$ cat src/rtl/ahb_burst_master.sv
// rtl/ahb_burst_master.sv - AHB-Lite burst master turning single commands into SINGLE/INCR transfers
// Streams write data in via valid/ready, read data out as valid pulses; honours wait states and ERROR.

module ahb_burst_master #(
  parameter int ADDR_WIDTH = 32,
  parameter int DATA_WIDTH = 32,
  parameter int MAX_LEN    = 16
) (
  input  logic                  HCLK,
  input  logic                  HRESET,
  input  logic                  cmd_valid,
  output logic                  cmd_ready,
  input  logic [ADDR_WIDTH-1:0] cmd_addr,
  input  logic                  cmd_write,
  input  logic [2:0]            cmd_size,
  input  logic [4:0]            cmd_len,
  input  logic [DATA_WIDTH-1:0] wdata,
  input  logic                  wdata_valid,
  output logic                  wdata_ready,
  output logic [DATA_WIDTH-1:0] rdata,
  output logic                  rdata_valid,
  output logic                  done,
  output logic                  err,
  output logic [ADDR_WIDTH-1:0] HADDR,
  output logic [1:0]            HTRANS,
  output logic                  HWRITE,
  output logic [2:0]            HSIZE,
  output logic [2:0]            HBURST,
  output logic [DATA_WIDTH-1:0] HWDATA,
  input  logic [DATA_WIDTH-1:0] HRDATA,
  input  logic                  HREADY,
  input  logic [1:0]            HRESP
);

  localparam logic [1:0] TR_IDLE   = 2'b00;
  localparam logic [1:0] TR_BUSY   = 2'b01;
  localparam logic [1:0] TR_NONSEQ = 2'b10;
  localparam logic [1:0] TR_SEQ    = 2'b11;
  localparam logic [2:0] BURST_SINGLE = 3'b000;
  localparam logic [2:0] BURST_INCR   = 3'b001;

  typedef enum logic [1:0] {S_IDLE, S_ACTIVE, S_LAST, S_ERR} state_t;

  state_t                state;
  logic [1:0]            trans_q;
  logic [4:0]            beats_left;
  logic                  dp_active;
  logic                  dp_write;
  logic [4:0]            len_eff;
  logic                  addr_accept;
  logic                  resp_err;
  logic [ADDR_WIDTH-1:0] next_addr;

  always_comb begin
    len_eff = cmd_len;
    if (cmd_len == 5'd0)
      len_eff = 5'd1;
    else if (cmd_len > 5'(MAX_LEN))
      len_eff = 5'(MAX_LEN);
  end

  // A write beat without data waits: IDLE before a fresh NONSEQ, BUSY inside a burst.
  always_comb begin
    HTRANS = trans_q;
    if (HWRITE && trans_q[1] && !wdata_valid)
      HTRANS = (trans_q == TR_NONSEQ) ? TR_IDLE : TR_BUSY;
  end

  assign addr_accept = HTRANS[1] && HREADY;
  assign wdata_ready = addr_accept && HWRITE;
  assign resp_err    = (HRESP != 2'b00);
  assign next_addr   = HADDR + (ADDR_WIDTH'(1) << HSIZE);

  always_ff @(posedge HCLK) begin
    if (HRESET) begin
      state       <= S_IDLE;
      trans_q     <= TR_IDLE;
      beats_left  <= 5'd0;
      dp_active   <= 1'b0;
      dp_write    <= 1'b0;
      HADDR       <= '0;
      HWRITE      <= 1'b0;
      HSIZE       <= 3'b010;
      HBURST      <= BURST_SINGLE;
      HWDATA      <= '0;
      cmd_ready   <= 1'b1;
      rdata       <= '0;
      rdata_valid <= 1'b0;
      done        <= 1'b0;
      err         <= 1'b0;
    end else begin
      done        <= 1'b0;
      err         <= 1'b0;
      rdata_valid <= 1'b0;

      if (dp_active && HREADY) begin
        dp_active <= 1'b0;
        if (!dp_write && !resp_err) begin
          rdata       <= HRDATA;
          rdata_valid <= 1'b1;
        end
      end

      if (addr_accept) begin
        dp_active  <= 1'b1;
        dp_write   <= HWRITE;
        beats_left <= beats_left - 5'd1;
        if (HWRITE)
          HWDATA <= wdata;
        if (beats_left == 5'd1) begin
          trans_q <= TR_IDLE;
        end else begin
          HADDR   <= next_addr;
          // Crossing a 1 KB boundary restarts the burst with NONSEQ.
          trans_q <= (next_addr[9:0] == 10'd0) ? TR_NONSEQ : TR_SEQ;
        end
      end

      case (state)
        S_IDLE: begin
          if (cmd_valid) begin
            state      <= S_ACTIVE;
            cmd_ready  <= 1'b0;
            HADDR      <= cmd_addr;
            HWRITE     <= cmd_write;
            HSIZE      <= cmd_size;
            HBURST     <= (len_eff == 5'd1) ? BURST_SINGLE : BURST_INCR;
            beats_left <= len_eff;
            trans_q    <= TR_NONSEQ;
          end
        end
        S_ACTIVE: begin
          if (dp_active && resp_err) begin
            trans_q <= TR_IDLE;
            if (HREADY) begin
              state     <= S_IDLE;
              dp_active <= 1'b0;
              cmd_ready <= 1'b1;
              done      <= 1'b1;
              err       <= 1'b1;
            end else begin
              state <= S_ERR;
            end
          end else if (addr_accept && beats_left == 5'd1) begin
            state <= S_LAST;
          end
        end
        S_LAST: begin
          if (dp_active && resp_err && !HREADY) begin
            state <= S_ERR;
          end else if (dp_active && HREADY) begin
            state     <= S_IDLE;
            cmd_ready <= 1'b1;
            done      <= 1'b1;
            err       <= resp_err;
          end
        end
        S_ERR: begin
          if (HREADY) begin
            state     <= S_IDLE;
            cmd_ready <= 1'b1;
            done      <= 1'b1;
            err       <= 1'b1;
          end
        end
        default: state <= S_IDLE;
      endcase
    end
  end

endmodule
$ cat config.mk
export PLATFORM = asap7
export DESIGN_NAME = ahb_burst_master
export DESIGN_NICKNAME = d
export VERILOG_FILES = /design/src/rtl/ahb_burst_master.sv
export SDC_FILE = /design/constraint.sdc
export NUM_CORES = 1
export LEC_CHECK = 0
export ABC_AREA = 1
export BUFFER_PORTS_ARGS = -buffer_cell BUFx2_ASAP7_75t_R
export CAP_MARGIN = 15
export CORE_UTILIZATION = 31
export CORNER = BC
export CTS_BUF_LIST = BUFx8_ASAP7_75t_R
export DETAILED_ROUTE_END_ITERATION = 16
export SYNTH_ARGS = -nofsm -noshare
export SYNTH_HDL_FRONTEND = slang
export SYNTH_SLANG_ARGS = --single-unit
$ cat constraint.sdc
# times in ps, capacitances in fF
create_clock -name HCLK -period 700 [get_ports HCLK]
set_input_delay 35 -clock HCLK [delete_from_list [all_inputs] [get_ports HCLK]]
set_output_delay 35 -clock HCLK [all_outputs]
set_load 5 [all_outputs]
* Yosys cells after proc, flatten, opt, wreduce, memory -nomap -nowiden *
Cells that the tools add are included.

cells by class
  add/subtract/negate cells = 2
  bitwise gates (word level) = 1
  $mul = 0
  reduce and logical (&&, ||, !) cells = 23
  $lt $le $gt $ge = 1
  shift-type cells = 1
  multiplexer cells = 46
  equality and inequality tests = 13
  div/mod/pow operators = 0

operators with widths
  kind                    count
  $mux W32                4
  $add A32 B32 Y32        1
  $shl A1 B3 Y32 const A  1
  $mux W5                 5
  $mux W2                 12
  $mux W1                 20
  $eq A5 B1 Y1 const B    2
  $logic_not A10 Y1       1
  $ne A2 B2 Y1 const B    5
  $logic_and A1 B1 Y1     9
  $pmux W2 S4             1
  $reduce_and A4 Y1       2
  $eq A2 B2 Y1 const B    3
  $ne A3 B3 Y1 const B    2
  $pmux W1 S3             2
  $reduce_and A2 Y1       3
  $gt A5 B5 Y1 const B    1
  $logic_not A5 Y1        1
  $sub A5 B1 Y5 const B   1
  $logic_not A1 Y1        4
  $pmux W1 S4             1
  $pmux W2 S2             1
  $eq A2 B1 Y1 const B    1
  $logic_not A2 Y1        1
  other kinds (3)         3

storage, ports and cells
  register bits = 118
  memories kept = 0
  input port bits = 112
  bits in read-only memories = 0
  word-level logic and storage cells = 102
  latch bits = 0
  memory bits (writable) = 0

* Longest topological paths before layout *
Gate-level depths: netlist of the first run.

  word-level depth = 8
  mapped depth = 14

* Worst setup path after synthesis of the first run *
No wires, ideal clock.

  path type = flip-flop to flip-flop
  from = register HSIZE[2]
  to = register HADDR[20]
  slack = 417.5 ps
  stages on the path, launching flop included = 12
  period minus slack after synthesis = 282.5 ps
  data required time = 684.9 ps
  arrival = 267.4 ps
  path through = DFFHQNx1 INVx1 BUFx4f NOR2x1 NAND2x1 FAx1 NAND3x1 AOI21x1 AOI21x1 NOR3x1 XOR2x2 OA21x2

between the ends
  word-level cells in the longest chain between the ends = 6

RTL lines
  what                    RTL line  source
  start, declared         27        output logic [2:0] HSIZE,
  start signal, assigned  126       HSIZE <= cmd_size;
  $shl A1 B3 Y32 *        72        assign next_addr = HADDR + (ADDR_WIDTH'(1) << HSIZE);
  $add A32 B32 Y32 *      72
  $mux W32 *              110       if (beats_left == 5'd1) begin
  $mux W32 *              104       if (addr_accept) begin
  $mux W32                121       if (cmd_valid) begin
  $mux W32 *              119       case (state)
  end signal, assigned    113       HADDR <= next_addr;
  end signal, assigned    124       HADDR <= cmd_addr;
  end, declared           24        output logic [ADDR_WIDTH-1:0] HADDR,

Mark *: on every way between the ends. The rest lies on a longest branch, timed or not.
A chain may end at the register's enable or synchronous reset.

* Final worst setup path of the first run *
Ends and elaborated chain as after synthesis.

==> impl_metrics.toml, run 1 <==
[outcome]
outcome = "complete, no violations"

[timing]
period_minus_slack_ps = 361
setup_violations = 0
setup_tns_ps = 0
rsz0062_at_grt = "no"
max_freq_mhz = 2770
drv_slew = 0
hold_viol = 0
worst_pin_slew_ps = 227
slew_headroom_pct = 29.0
period_share_pct = 51.6
clock_skew_ps = 4.11

[worst_setup_path]
crit_arrival_ps = 400
crit_type = "reg2reg"
cp_max_fo = 13
ff2ff_setup_slack_ps = 339
r2r_start = "HSIZE[2]$_SDFFE_PP0P_"
slowest_stage = "DFFHQNx1"
worstPathRequired_ps = 739
rr_worst_depth = 10
r2r-end = "HADDR[20]$_SDFF_PP0_"
crit_path_frequent_cell = "AOI21x1"
max_stage_delay_ps = 75
path_cells = "INVx1, NOR2x1, NAND2x1, FAx1, NAND3x1, AOI21x1, AOI21x1, NOR3x1, XOR2x2, OA21x2"
cp-end-kind = "flop"
setup.worst_path.start_class = "flop"

[run]
cap_violations = 0

[floorplanning]
initial_utilization_pct = 31.5
die_h_microns = 19.5
die_area_sq_um = 382
ioPinCount = 222
die-width_microns = 19.5
core_area_sq_um = 302
std_cell_rows = 64

[cells_and_area]
antenna_cells = 0
drive_above_1_share_pct = 47.8
post-route-util_pct = 39.8
area_growth_pct = 26.3
fin_nets = 1142

[power]
p_leak_nw = 75.5
power_density_nw_per_um2 = 8510
peakVddDrop_v = 0.00189

[place]
hpwl_microns = 1860
numPortBuffers = 219
place.gp.congestion = 0.560

[yosys]
synthArstFlopShare_pct = 0
yosys-top-cells-area = "DFFHQNx1 35%, OA21x2 10%, INVx1 6.5%"
avgSynthCellArea_sq_um = 0.121
yosysSeqAreaShare_pct = 35.5
synth_top_cell_area_share_pct = 35.5
synth_flop_cell = "DFFHQNx1"
syn_inst = 785
synth_top_cell_by_area = "DFFHQNx1"
netlist_area_sq_um = 95.3
ys_ff_latch = 116
synth_cell_type_count = 37
ys.warnings.count = 1

[global_route]
grt_max_degree = 66
grt_pass1_wl_microns = 3750
groute.usage.overall_pct = 7.76
overflow = 0
grt_pass1_vias = 7163

[hold_path]
hold_path.class = "in2reg"
worstHoldStart = "cmd_addr[21]"
holdPathStages = 3
holdPathEnd = "HADDR[21]$_SDFF_PP0_"

[clock_tree]
numCtsBuffers = 17
cts_sinks = 116
h-tree-depth = 4
post-cts-setup-buffers = 0
cts_tree = "built"
clk_pin_slew_worst_paths_ps = 14
cts_buffer_depth = 2
clkLatencyLatePin_ps = 49
root_buffer = "BUFx8"

[route]
drcViolationCount = 0
drtIter0Drc = 181
wirelength_m2_microns = 955
dr_wl_m3_microns = 1070
vias = 7635
vias_per_cell = 6.53
m4_length_microns = 309
dr.pass1.iters = 4
drt-total-wl_microns = 2450
drtAntennaViolNets = 0
wl_per_cell_microns = 2.09
[how the worst max path moves through the flow]
| stage | from | end | slack, ps | depth (start not counted) |
|---|---|---|---|---|
| floorplan | HSIZE[2]$_SDFFE_PP0P_ | HADDR[20]$_SDFF_PP0_ | 418 | 11 |
| global placement | HSIZE[2]$_SDFFE_PP0P_ | HADDR[20]$_SDFF_PP0_ | 342 | 10 |
| detailed placement | HSIZE[2]$_SDFFE_PP0P_ | HADDR[20]$_SDFF_PP0_ | 339 | 10 |
| CTS | HSIZE[2]$_SDFFE_PP0P_ | HADDR[20]$_SDFF_PP0_ | 341 | 10 |
| global route | HSIZE[2]$_SDFFE_PP0P_ | HADDR[20]$_SDFF_PP0_ | 327 | 10 |
| finish | HSIZE[2]$_SDFFE_PP0P_ | HADDR[20]$_SDFF_PP0_ | 339 | 10 |
[cells in the final DEF, fill, tap and decap left out, drive strengths merged, types with 2 or more instances in the layout]
| master | n |
|---|---|
| INV | 156 |
| NAND2 | 67 |
| AO21 | 36 |
| DFFHQN | 116 |
| AND2 | 24 |
| OA21 | 96 |
| AND4 | 4 |
| OA211 | 38 |
| TIELO | 2 |
| OR3 | 2 |
| OR4 | 4 |
| OR5 | 2 |
| AOI21 | 36 |
| NOR2 | 49 |
| OR2 | 2 |
| NAND3 | 14 |
| BUF | 283 |
| XOR2 | 25 |
| AND3 | 25 |
| AO32 | 11 |
| NOR3 | 9 |
| XNOR2 | 2 |
| CKINVDC | 3 |
| AND5 | 2 |
| OAI21 | 31 |
[timing repair]
| action | 4_1_cts | 5_1_grt |
|---|---|---|
| hold endpoints to repair | 32 | 12 |
| resized for setup | 0 | 0 |
| hold buffers | 32 | 12 |
[report_power, final]
group / leakage, nW / internal, mW / switching [mW]
Combinational: 52.8 / 0.177 / 0.236
Sequential: 18.9 / 0.314 / 0.0409
Clock: 3.79 / 0.126 / 0.130
Total: 75.5 / 0.617 / 0.407
[metal layers]
layer	GRT usage [%]	up-vias	share of wire (%)
M7	0	-	0
M6	0	0	0
M5	2.65	0	4.4
M4	4.42	120	13
M3	13.9	479	44
M2	17.3	3986	39
M1	-	3050	-
[per-stage QoR]
stage / setup WS [ps] / hold slack, ps / std cells / power [mW] / instance area, sq um
after floorplan: 418 / 37.6 / 786 / 0.696 / 95.4
after global placement: 342 / 45.0 / 1094 / 0.774 / 112
after detailed placement: 339 / 46.6 / 1094 / 0.773 / 112
after CTS: 341 / 0.124 / 1158 / 1.03 / 120
after global routing: 327 / 0.141 / 1170 / 1.06 / 120
final: 339 / 2.10 / 1170 / 1.02 / 120
[cells in the mapped netlist, types with 3 or more instances]
library cell and n:
OA211x2 38, OAI21x1 31, INVx1 141, NAND2x2 3, BUFx2 38, AO21x1 36
OR4x1 4, AOI21x1 36, XOR2x2 23, NOR2x1 44, OA21x2 96, AO32x1 11
NAND2x1 64, AND3x1 24, NOR2x2 5, AND2x2 24, NAND3x1 14, NOR3x1 9
DFFHQNx1 116, AND4x1 4
[registers in the layout, summed over array words and instances (netlist names)]
signal and flops:
HADDR 32, HBURST 1, HSIZE 3, HWDATA 32, HWRITE 1, beats_left 5
cmd_ready 1, done 1, dp_active 1, dp_write 1, err 1, rdata 32
rdata_valid 1, state 2, trans_q 2
[cell families after synthesis]
group / count (synthesis) / synth area share, %
simple gates: 204 / 21.3
buf+inv: 186 / 10.2
fa+ha+maj: 1 / 0.214
compound gates: 250 / 28.2
xor+xnor: 27 / 4.57
other cells: 1 / 0.0459
flops: 116 / 35.5
[layout make-up]
| type | instances | area [sq um] |
|---|---|---|
| clock buffer | 17 | 2.97 |
| clock inverter | 15 | 2.14 |
| fill | 1528 | 182 |
| inverter | 144 | 6.46 |
| multi-input combinational | 482 | 51.8 |
| sequential | 116 | 33.8 |
| tap | 128 | 3.73 |
| tie | 2 | 0.0875 |
| timing repair buffer | 266 | 19.4 |
[worst max-delay path: cells and delay by family (launching register included)]
| kind | cells | cell delay [ps] |
|---|---|---|
| flops | 1 | 75 |
| compound gates | 3 | 50 |
| fa+ha+maj | 1 | 31 |
| buf+inv | 1 | 63 |
| simple gates | 4 | 98 |
| xor+xnor | 1 | 29 |
Note: power is estimated with default switching activity, not from simulation.
==> inputs of run 2 (changes only) <==
Settings changed: ABC_AREA 1 to 0.
Clock period 700 ps to 370 ps, I/O delays scaled along.
==> run 2 against run 1 <==
Against the previous run:
- worst hold slack worse by 0.71 ps
- non-clock buffer count up 99
- highest routed layer unchanged
- largest power group is now registers
- critical path type unchanged
- synthesized area down 2.6%
- global-route usage up 0.095 points
- largest cell class unchanged
==> impl_metrics.toml, run 2 <==
[clock_tree]
root_buffer = "BUFx8"
clkLatencyLatePin_ps = 49
cts_tree = "built"
clk_pin_slew_worst_paths_ps = 14
h-tree-depth = 4
cts_sinks = 116
cts_buffer_depth = 2
numCtsBuffers = 17

[yosys]
ys.warnings.count = 1
yosys-top-cells-area = "DFFHQNx1 36%, OA211x2 11%, INVx1 5.8%"
synthSimpleGateAreaFrac_pct = 22.6
yosysMostFrequentCell = "INVx1"
synthArstFlopShare_pct = 0
ys_ff_latch = 116
synthXorXnorAreaFrac_pct = 4.22
synth_comb_area_leader = "compound AO/OA/AOI/OAI gates"
synth_top_cell_by_area = "DFFHQNx1"
synth_top_cell_area_share_pct = 36.4
synth.top_cells.by_count = "124 x INVx1, 116 x DFFHQNx1, 91 x OA211x2"
syn_inst = 765
yosysSeqAreaShare_pct = 36.4
synth_fa_ha_area_share_pct = 0.220
synth_compound_area_share_pct = 25.3
netlist_area_sq_um = 92.8
synth_flop_cell = "DFFHQNx1"
synth_cell_type_count = 41
avgSynthCellArea_sq_um = 0.121

[floorplanning]
initial_utilization_pct = 31.7
die_area_sq_um = 373
die-width_microns = 19.3
core_area_sq_um = 293
std_cell_rows = 63
die_h_microns = 19.3
ioPinCount = 222

[global_route]
groute.usage.overall_pct = 7.85
grt_max_degree = 48
grt_pass1_vias = 7541
overflow = 0
grt_pass1_wl_microns = 3760

[worst_setup_path]
setup.worst_path.start_class = "flop"
max_stage_delay_ps = 47
path_cells = "AND3x1, AND2x2, INVx1, FAx1, INVx1, OR3x1, OR5x1, NAND2x1, OA31x2, OAI21x1, OR5x1, AO32x1"
cp_max_fo = 6
worstPathRequired_ps = 416
crit_type = "reg2reg"
cp-end-kind = "flop"
slowest_stage = "DFFHQNx1"
crit_arrival_ps = 365

[timing]
period_minus_slack_ps = 319
worst_pin_slew_ps = 128
drv_slew = 0
period_share_pct = 86.2
clock_skew_ps = 4.21
setup_tns_ps = 0
rsz0062_at_grt = "no"
setup_violations = 0
max_freq_mhz = 3130
hold_viol = 0
slew_headroom_pct = 59.9
layout_setup_ws_ps = 50.9
whs_ps = 1.39

[cells_and_area]
area_growth_pct = 33.1
fin_nets = 1203
drive_above_1_share_pct = 53.7
final_common_cell = "BUFx2"
post-route-util_pct = 42.2
top_regs = "HADDR (32), HWDATA (32), rdata (32)"
antenna_cells = 0
mostFrequentLayoutCells = "353 x BUFx2, 123 x INVx1, 116 x DFFHQNx1"

[route]
wl_per_cell_microns = 2.03
dr.pass1.iters = 4
drtAntennaViolNets = 0
drcViolationCount = 0
vias_per_cell = 6.58
m4_length_microns = 272
drt-total-wl_microns = 2500
drtIter0Drc = 202
wirelength_m2_microns = 1040
vias = 8088
dr_wl_m3_microns = 1100

[power]
finalPower_mw = 1.38
peakVddDrop_v = 0.00317
p_leak_nw = 80.8
power_density_nw_per_um2 = 11200

[place]
pre_cts_slack_ps = 47.3
hpwl_microns = 1750
numPortBuffers = 219
place.gp.congestion = 0.539

[run]
cap_violations = 0

[hold_path]
hold_path.class = "in2reg"

[outcome]
outcome = "complete, no violations"
run 2: cell count changes after synthesis, moves of 22 or more:
cell	previous run	this run
OR3x1	2	27
NAND2x1	64	42
OA21x2	96	17
OR2x2	2	32
XOR2x2	23	1
AO21x1	36	58
OAI21x1	31	5
OA211x2	38	91
AOI21x1	36	7
OR4x1	4	27
run 2: power by group:
group,switching [mW],total [mW],internal (mW)
Clock,0.241,0.479,0.238
Combinational,0.178,0.356,0.178
Sequential,0.0301,0.547,0.516
run 2: timing repair:
item | CTS | global route
setup buffers | 0 | 0
gates resized for setup | 0 | 0
hold buffers | 110 | 24
hold endpoints to repair | 95 | 24
run 2: worst max-delay path, delay by kind of cell (launching register included):
kind	cells	cell delay, ps
AND/OR/NAND/NOR	6	162
AO/OA/AOI/OAI	3	59
flip-flops	1	47
adder cells (fa/ha/maj)	1	29
buffers and inverters	2	18
run 2: cells by family (layout without fill, tap and decap cells):
| group | count (synthesis) | in the layout |
|---|---|---|
| AOI/OAI and AO/OA | 207 | 207 |
| xor gates and xnor gates | 24 | 24 |
| adders and majority gates | 1 | 1 |
| buffers and inverters | 188 | 525 |
| DFF | 116 | 116 |
| other | 1 | 2 |
| and+or+nand+nor | 228 | 228 |
run 2: stage by stage:
stage | std cells | instance area, sq um
after floorplan | 766 | 92.9
after global placement | 1063 | 109
after detailed placement | 1063 | 109
after CTS | 1205 | 122
after global routing | 1229 | 124
final | 1229 | 124
run 2: path summary, 6_finish.rpt:
| check | cells past startpoint | end | slack [ps] | startpoint |
|---|---|---|---|---|
| min | 4 | beats_left[0]$_SDFF_PP0_ | 1 | cmd_len[0] |
| max reg2reg | 12 | HADDR[28]$_SDFF_PP0_ | 51 | HSIZE[2]$_SDFFE_PP0P_ |
| max | 12 | HADDR[28]$_SDFF_PP0_ | 51 | HSIZE[2]$_SDFFE_PP0P_ |
| min reg2reg | 2 | dp_write$_SDFFE_PP0P_ | 49 | dp_write$_SDFFE_PP0P_ |
run 2: cell type report:
cell class,instances,area (sq um)
Fill cell,1476,169
Multi-Input combinational cell,460,48.6
Sequential cell,116,33.8
Timing Repair Buffer,365,27.0
Inverter,128,5.69
Tap cell,126,3.67
Clock buffer,17,2.97
Clock inverter,15,1.74
Tie cell,2,0.0875
run 2: per-layer routing:
layer / global-route usage [%] / vias to the layer above / part of all wire (%)
M7: 0 / - / 0
M6: 0 / 0 / 0
M5: 1.84 / 0 / 3.5
M4: 3.13 / 99 / 11
M3: 14.7 / 510 / 44
M2: 18.8 / 4229 / 42
M1: - / 3250 / -
==> inputs of run 3 (changes only) <==
Settings changed: BUFFER_PORTS_ARGS -buffer_cell BUFx2_ASAP7_75t_R to -buffer_cell BUFx4_ASAP7_75t_R, CORE_UTILIZATION 31 to 40, PLACE_DENSITY set to 0.66.
==> run 3 against run 2 <==
Against the previous run:
- register-to-register slack about the same
- fmax increased by 0.47%
- non-clock buffer count decreased by 48
- critical path depth unchanged
- first-iteration DRC count decreased by 30%
- die area decreased by 20%
- flip-flop and latch count unchanged
- total power increased by 1.2%
- critical endpoint unchanged
==> impl_metrics.toml, run 3 (same netlist as run 2, synthesis figures left out) <==
[outcome]
outcome = "complete, no violations"

[power]
peakVddDrop_v = 0.00306
p_leak_nw = 86.1
power_density_nw_per_um2 = 11100

[clock_tree]
clk_pin_slew_worst_paths_ps = 13
ctsResizeCount = 0
cts_sinks = 116
cts_buffer_depth = 2
cts_hold_buf = 85
cts_tree = "built"
root_buffer = "BUFx8"
h-tree-depth = 4
numCtsBuffers = 17
clkLatencyLatePin_ps = 48
post-cts-setup-buffers = 0

[route]
dr.pass1.iters = 4
vias_per_cell = 6.72
drcViolationCount = 0
wirelength_m2_microns = 989
dr_wl_m3_microns = 995
m4_length_microns = 221
wl_per_cell_microns = 1.97
drtIter0Drc = 142
drtAntennaViolNets = 0
drt-total-wl_microns = 2300
top_layer = "M5"
vias = 7838

[global_route]
groute.usage.overall_pct = 9.33
grt_max_degree = 50
grt_pass1_vias = 7359
overflow = 0
grt_pass1_wl_microns = 3650

[timing]
max_freq_mhz = 3150
period_share_pct = 85.8
slew_headroom_pct = 60.0
drv_slew = 0
period_minus_slack_ps = 318
rsz0062_at_grt = "no"
hold_viol = 0
setup_violations = 0
whs_ps = 1.91
clock_skew_ps = 3.62
worst_pin_slew_ps = 128
setup_tns_ps = 0

[worst_setup_path]
cp-end-kind = "flop"
setup.worst_path.start_class = "flop"
rr_worst_depth = 12
r2r_start = "HSIZE[2]$_SDFFE_PP0P_"
r2r-end = "HADDR[28]$_SDFF_PP0_"
ff2ff_setup_slack_ps = 52
crit_type = "reg2reg"
worstPathRequired_ps = 416
crit_arrival_ps = 363
cp_max_fo = 6

[floorplanning]
die_area_sq_um = 297
die_h_microns = 17.2
core_area_sq_um = 229
die-width_microns = 17.2
ioPinCount = 222
std_cell_rows = 56
initial_utilization_pct = 40.5

[hold_path]
worstHoldStart = "cmd_len[3]"
hold_path.class = "in2reg"
holdPathEnd = "beats_left[3]$_SDFF_PP0_"
holdPathStages = 3

[cells_and_area]
final_cell_area_sq_um = 126
regArea_sq_um = 33.8
fillers = 1251
top_regs = "HADDR (32), HWDATA (32), rdata (32)"
mostFrequentLayoutCells = "219 x BUFx4, 123 x INVx1, 116 x DFFHQNx1"
fin_nets = 1155
antenna_cells = 0
multi_input_area_sq_um = 48.6
final_common_cell = "BUFx4"
drive_above_1_share_pct = 51.6
area_growth_pct = 36.2

[run]
cap_violations = 0

[place]
dpl-instance-area_sq_um = 115
place.gp.congestion = 0.529
numPortBuffers = 219
hpwl_microns = 1660
==> run 3: changes by cell type in the layout (fill, tap and decap cells not counted), moves of 2 or more <==
cell          delta
INVx3            +2
CKINVDCx6p67     +2
INVx6            -2
BUFx2          -267
BUFx4          +219
==> run 3: final cells by class <==
class / instances / area share (%)
Clock inverter: 15 / 1.71
Tie cell: 2 / 0.0692
Multi-Input combinational cell: 460 / 38.4
Timing Repair Buffer: 317 / 23.6
Tap cell: 112 / 2.58
Inverter: 128 / 4.50
Clock buffer: 17 / 2.35
Sequential cell: 116 / 26.8
==> run 3: worst max-delay path, cell delays in order (launching register included) <==
cell      delay, ps
DFFHQNx1         46
AND3x1           25
AND2x2           16
INVx1             7
FAx1             29
INVx1            10
OR3x1            34
OR5x1            39
NAND2x1          13
OA31x2           24
OAI21x1          13
OR5x1            34
AO32x1           22
==> run 3: metal layers <==
layer	vias up	global-route usage (%)
M1	3156	-
M2	4107	23.3
M3	468	16.6
M4	107	3.03
M5	0	2.99
M6	0	0
M7	-	0
==> run 3: power by group <==
part,internal [mW],switching (mW),leakage (nW)
registers,0.517,0.0298,18.9
logic,0.201,0.173,63.4
clock network,0.238,0.239,3.79
total,0.956,0.442,86.1
==> run 3: worst max path at each step <==
stage                                from              endpoint
detailed placement  HSIZE[2]$_SDFFE_PP0P_  HADDR[16]$_SDFF_PP0_
CTS                 HSIZE[2]$_SDFFE_PP0P_  HADDR[28]$_SDFF_PP0_
floorplan           HSIZE[0]$_SDFFE_PP0P_  HADDR[28]$_SDFF_PP0_
finish              HSIZE[2]$_SDFFE_PP0P_  HADDR[28]$_SDFF_PP0_
global route        HSIZE[2]$_SDFFE_PP0P_  HADDR[28]$_SDFF_PP0_
global placement    HSIZE[2]$_SDFFE_PP0P_  HADDR[16]$_SDFF_PP0_
==> run 3: metrics by stage <==
step	util, %	cells	total power [mW]	setup WS [ps]
2_1_floorplan	-	766	0.817	30.1
3_3_place_gp	50.1	1049	0.915	50.8
3_5_place_dp	50.1	1049	0.916	47.2
4_1_cts	55.1	1166	1.41	51.6
5_1_grt	55.1	1167	1.44	38.9
6_report	55.1	1167	1.40	52.4
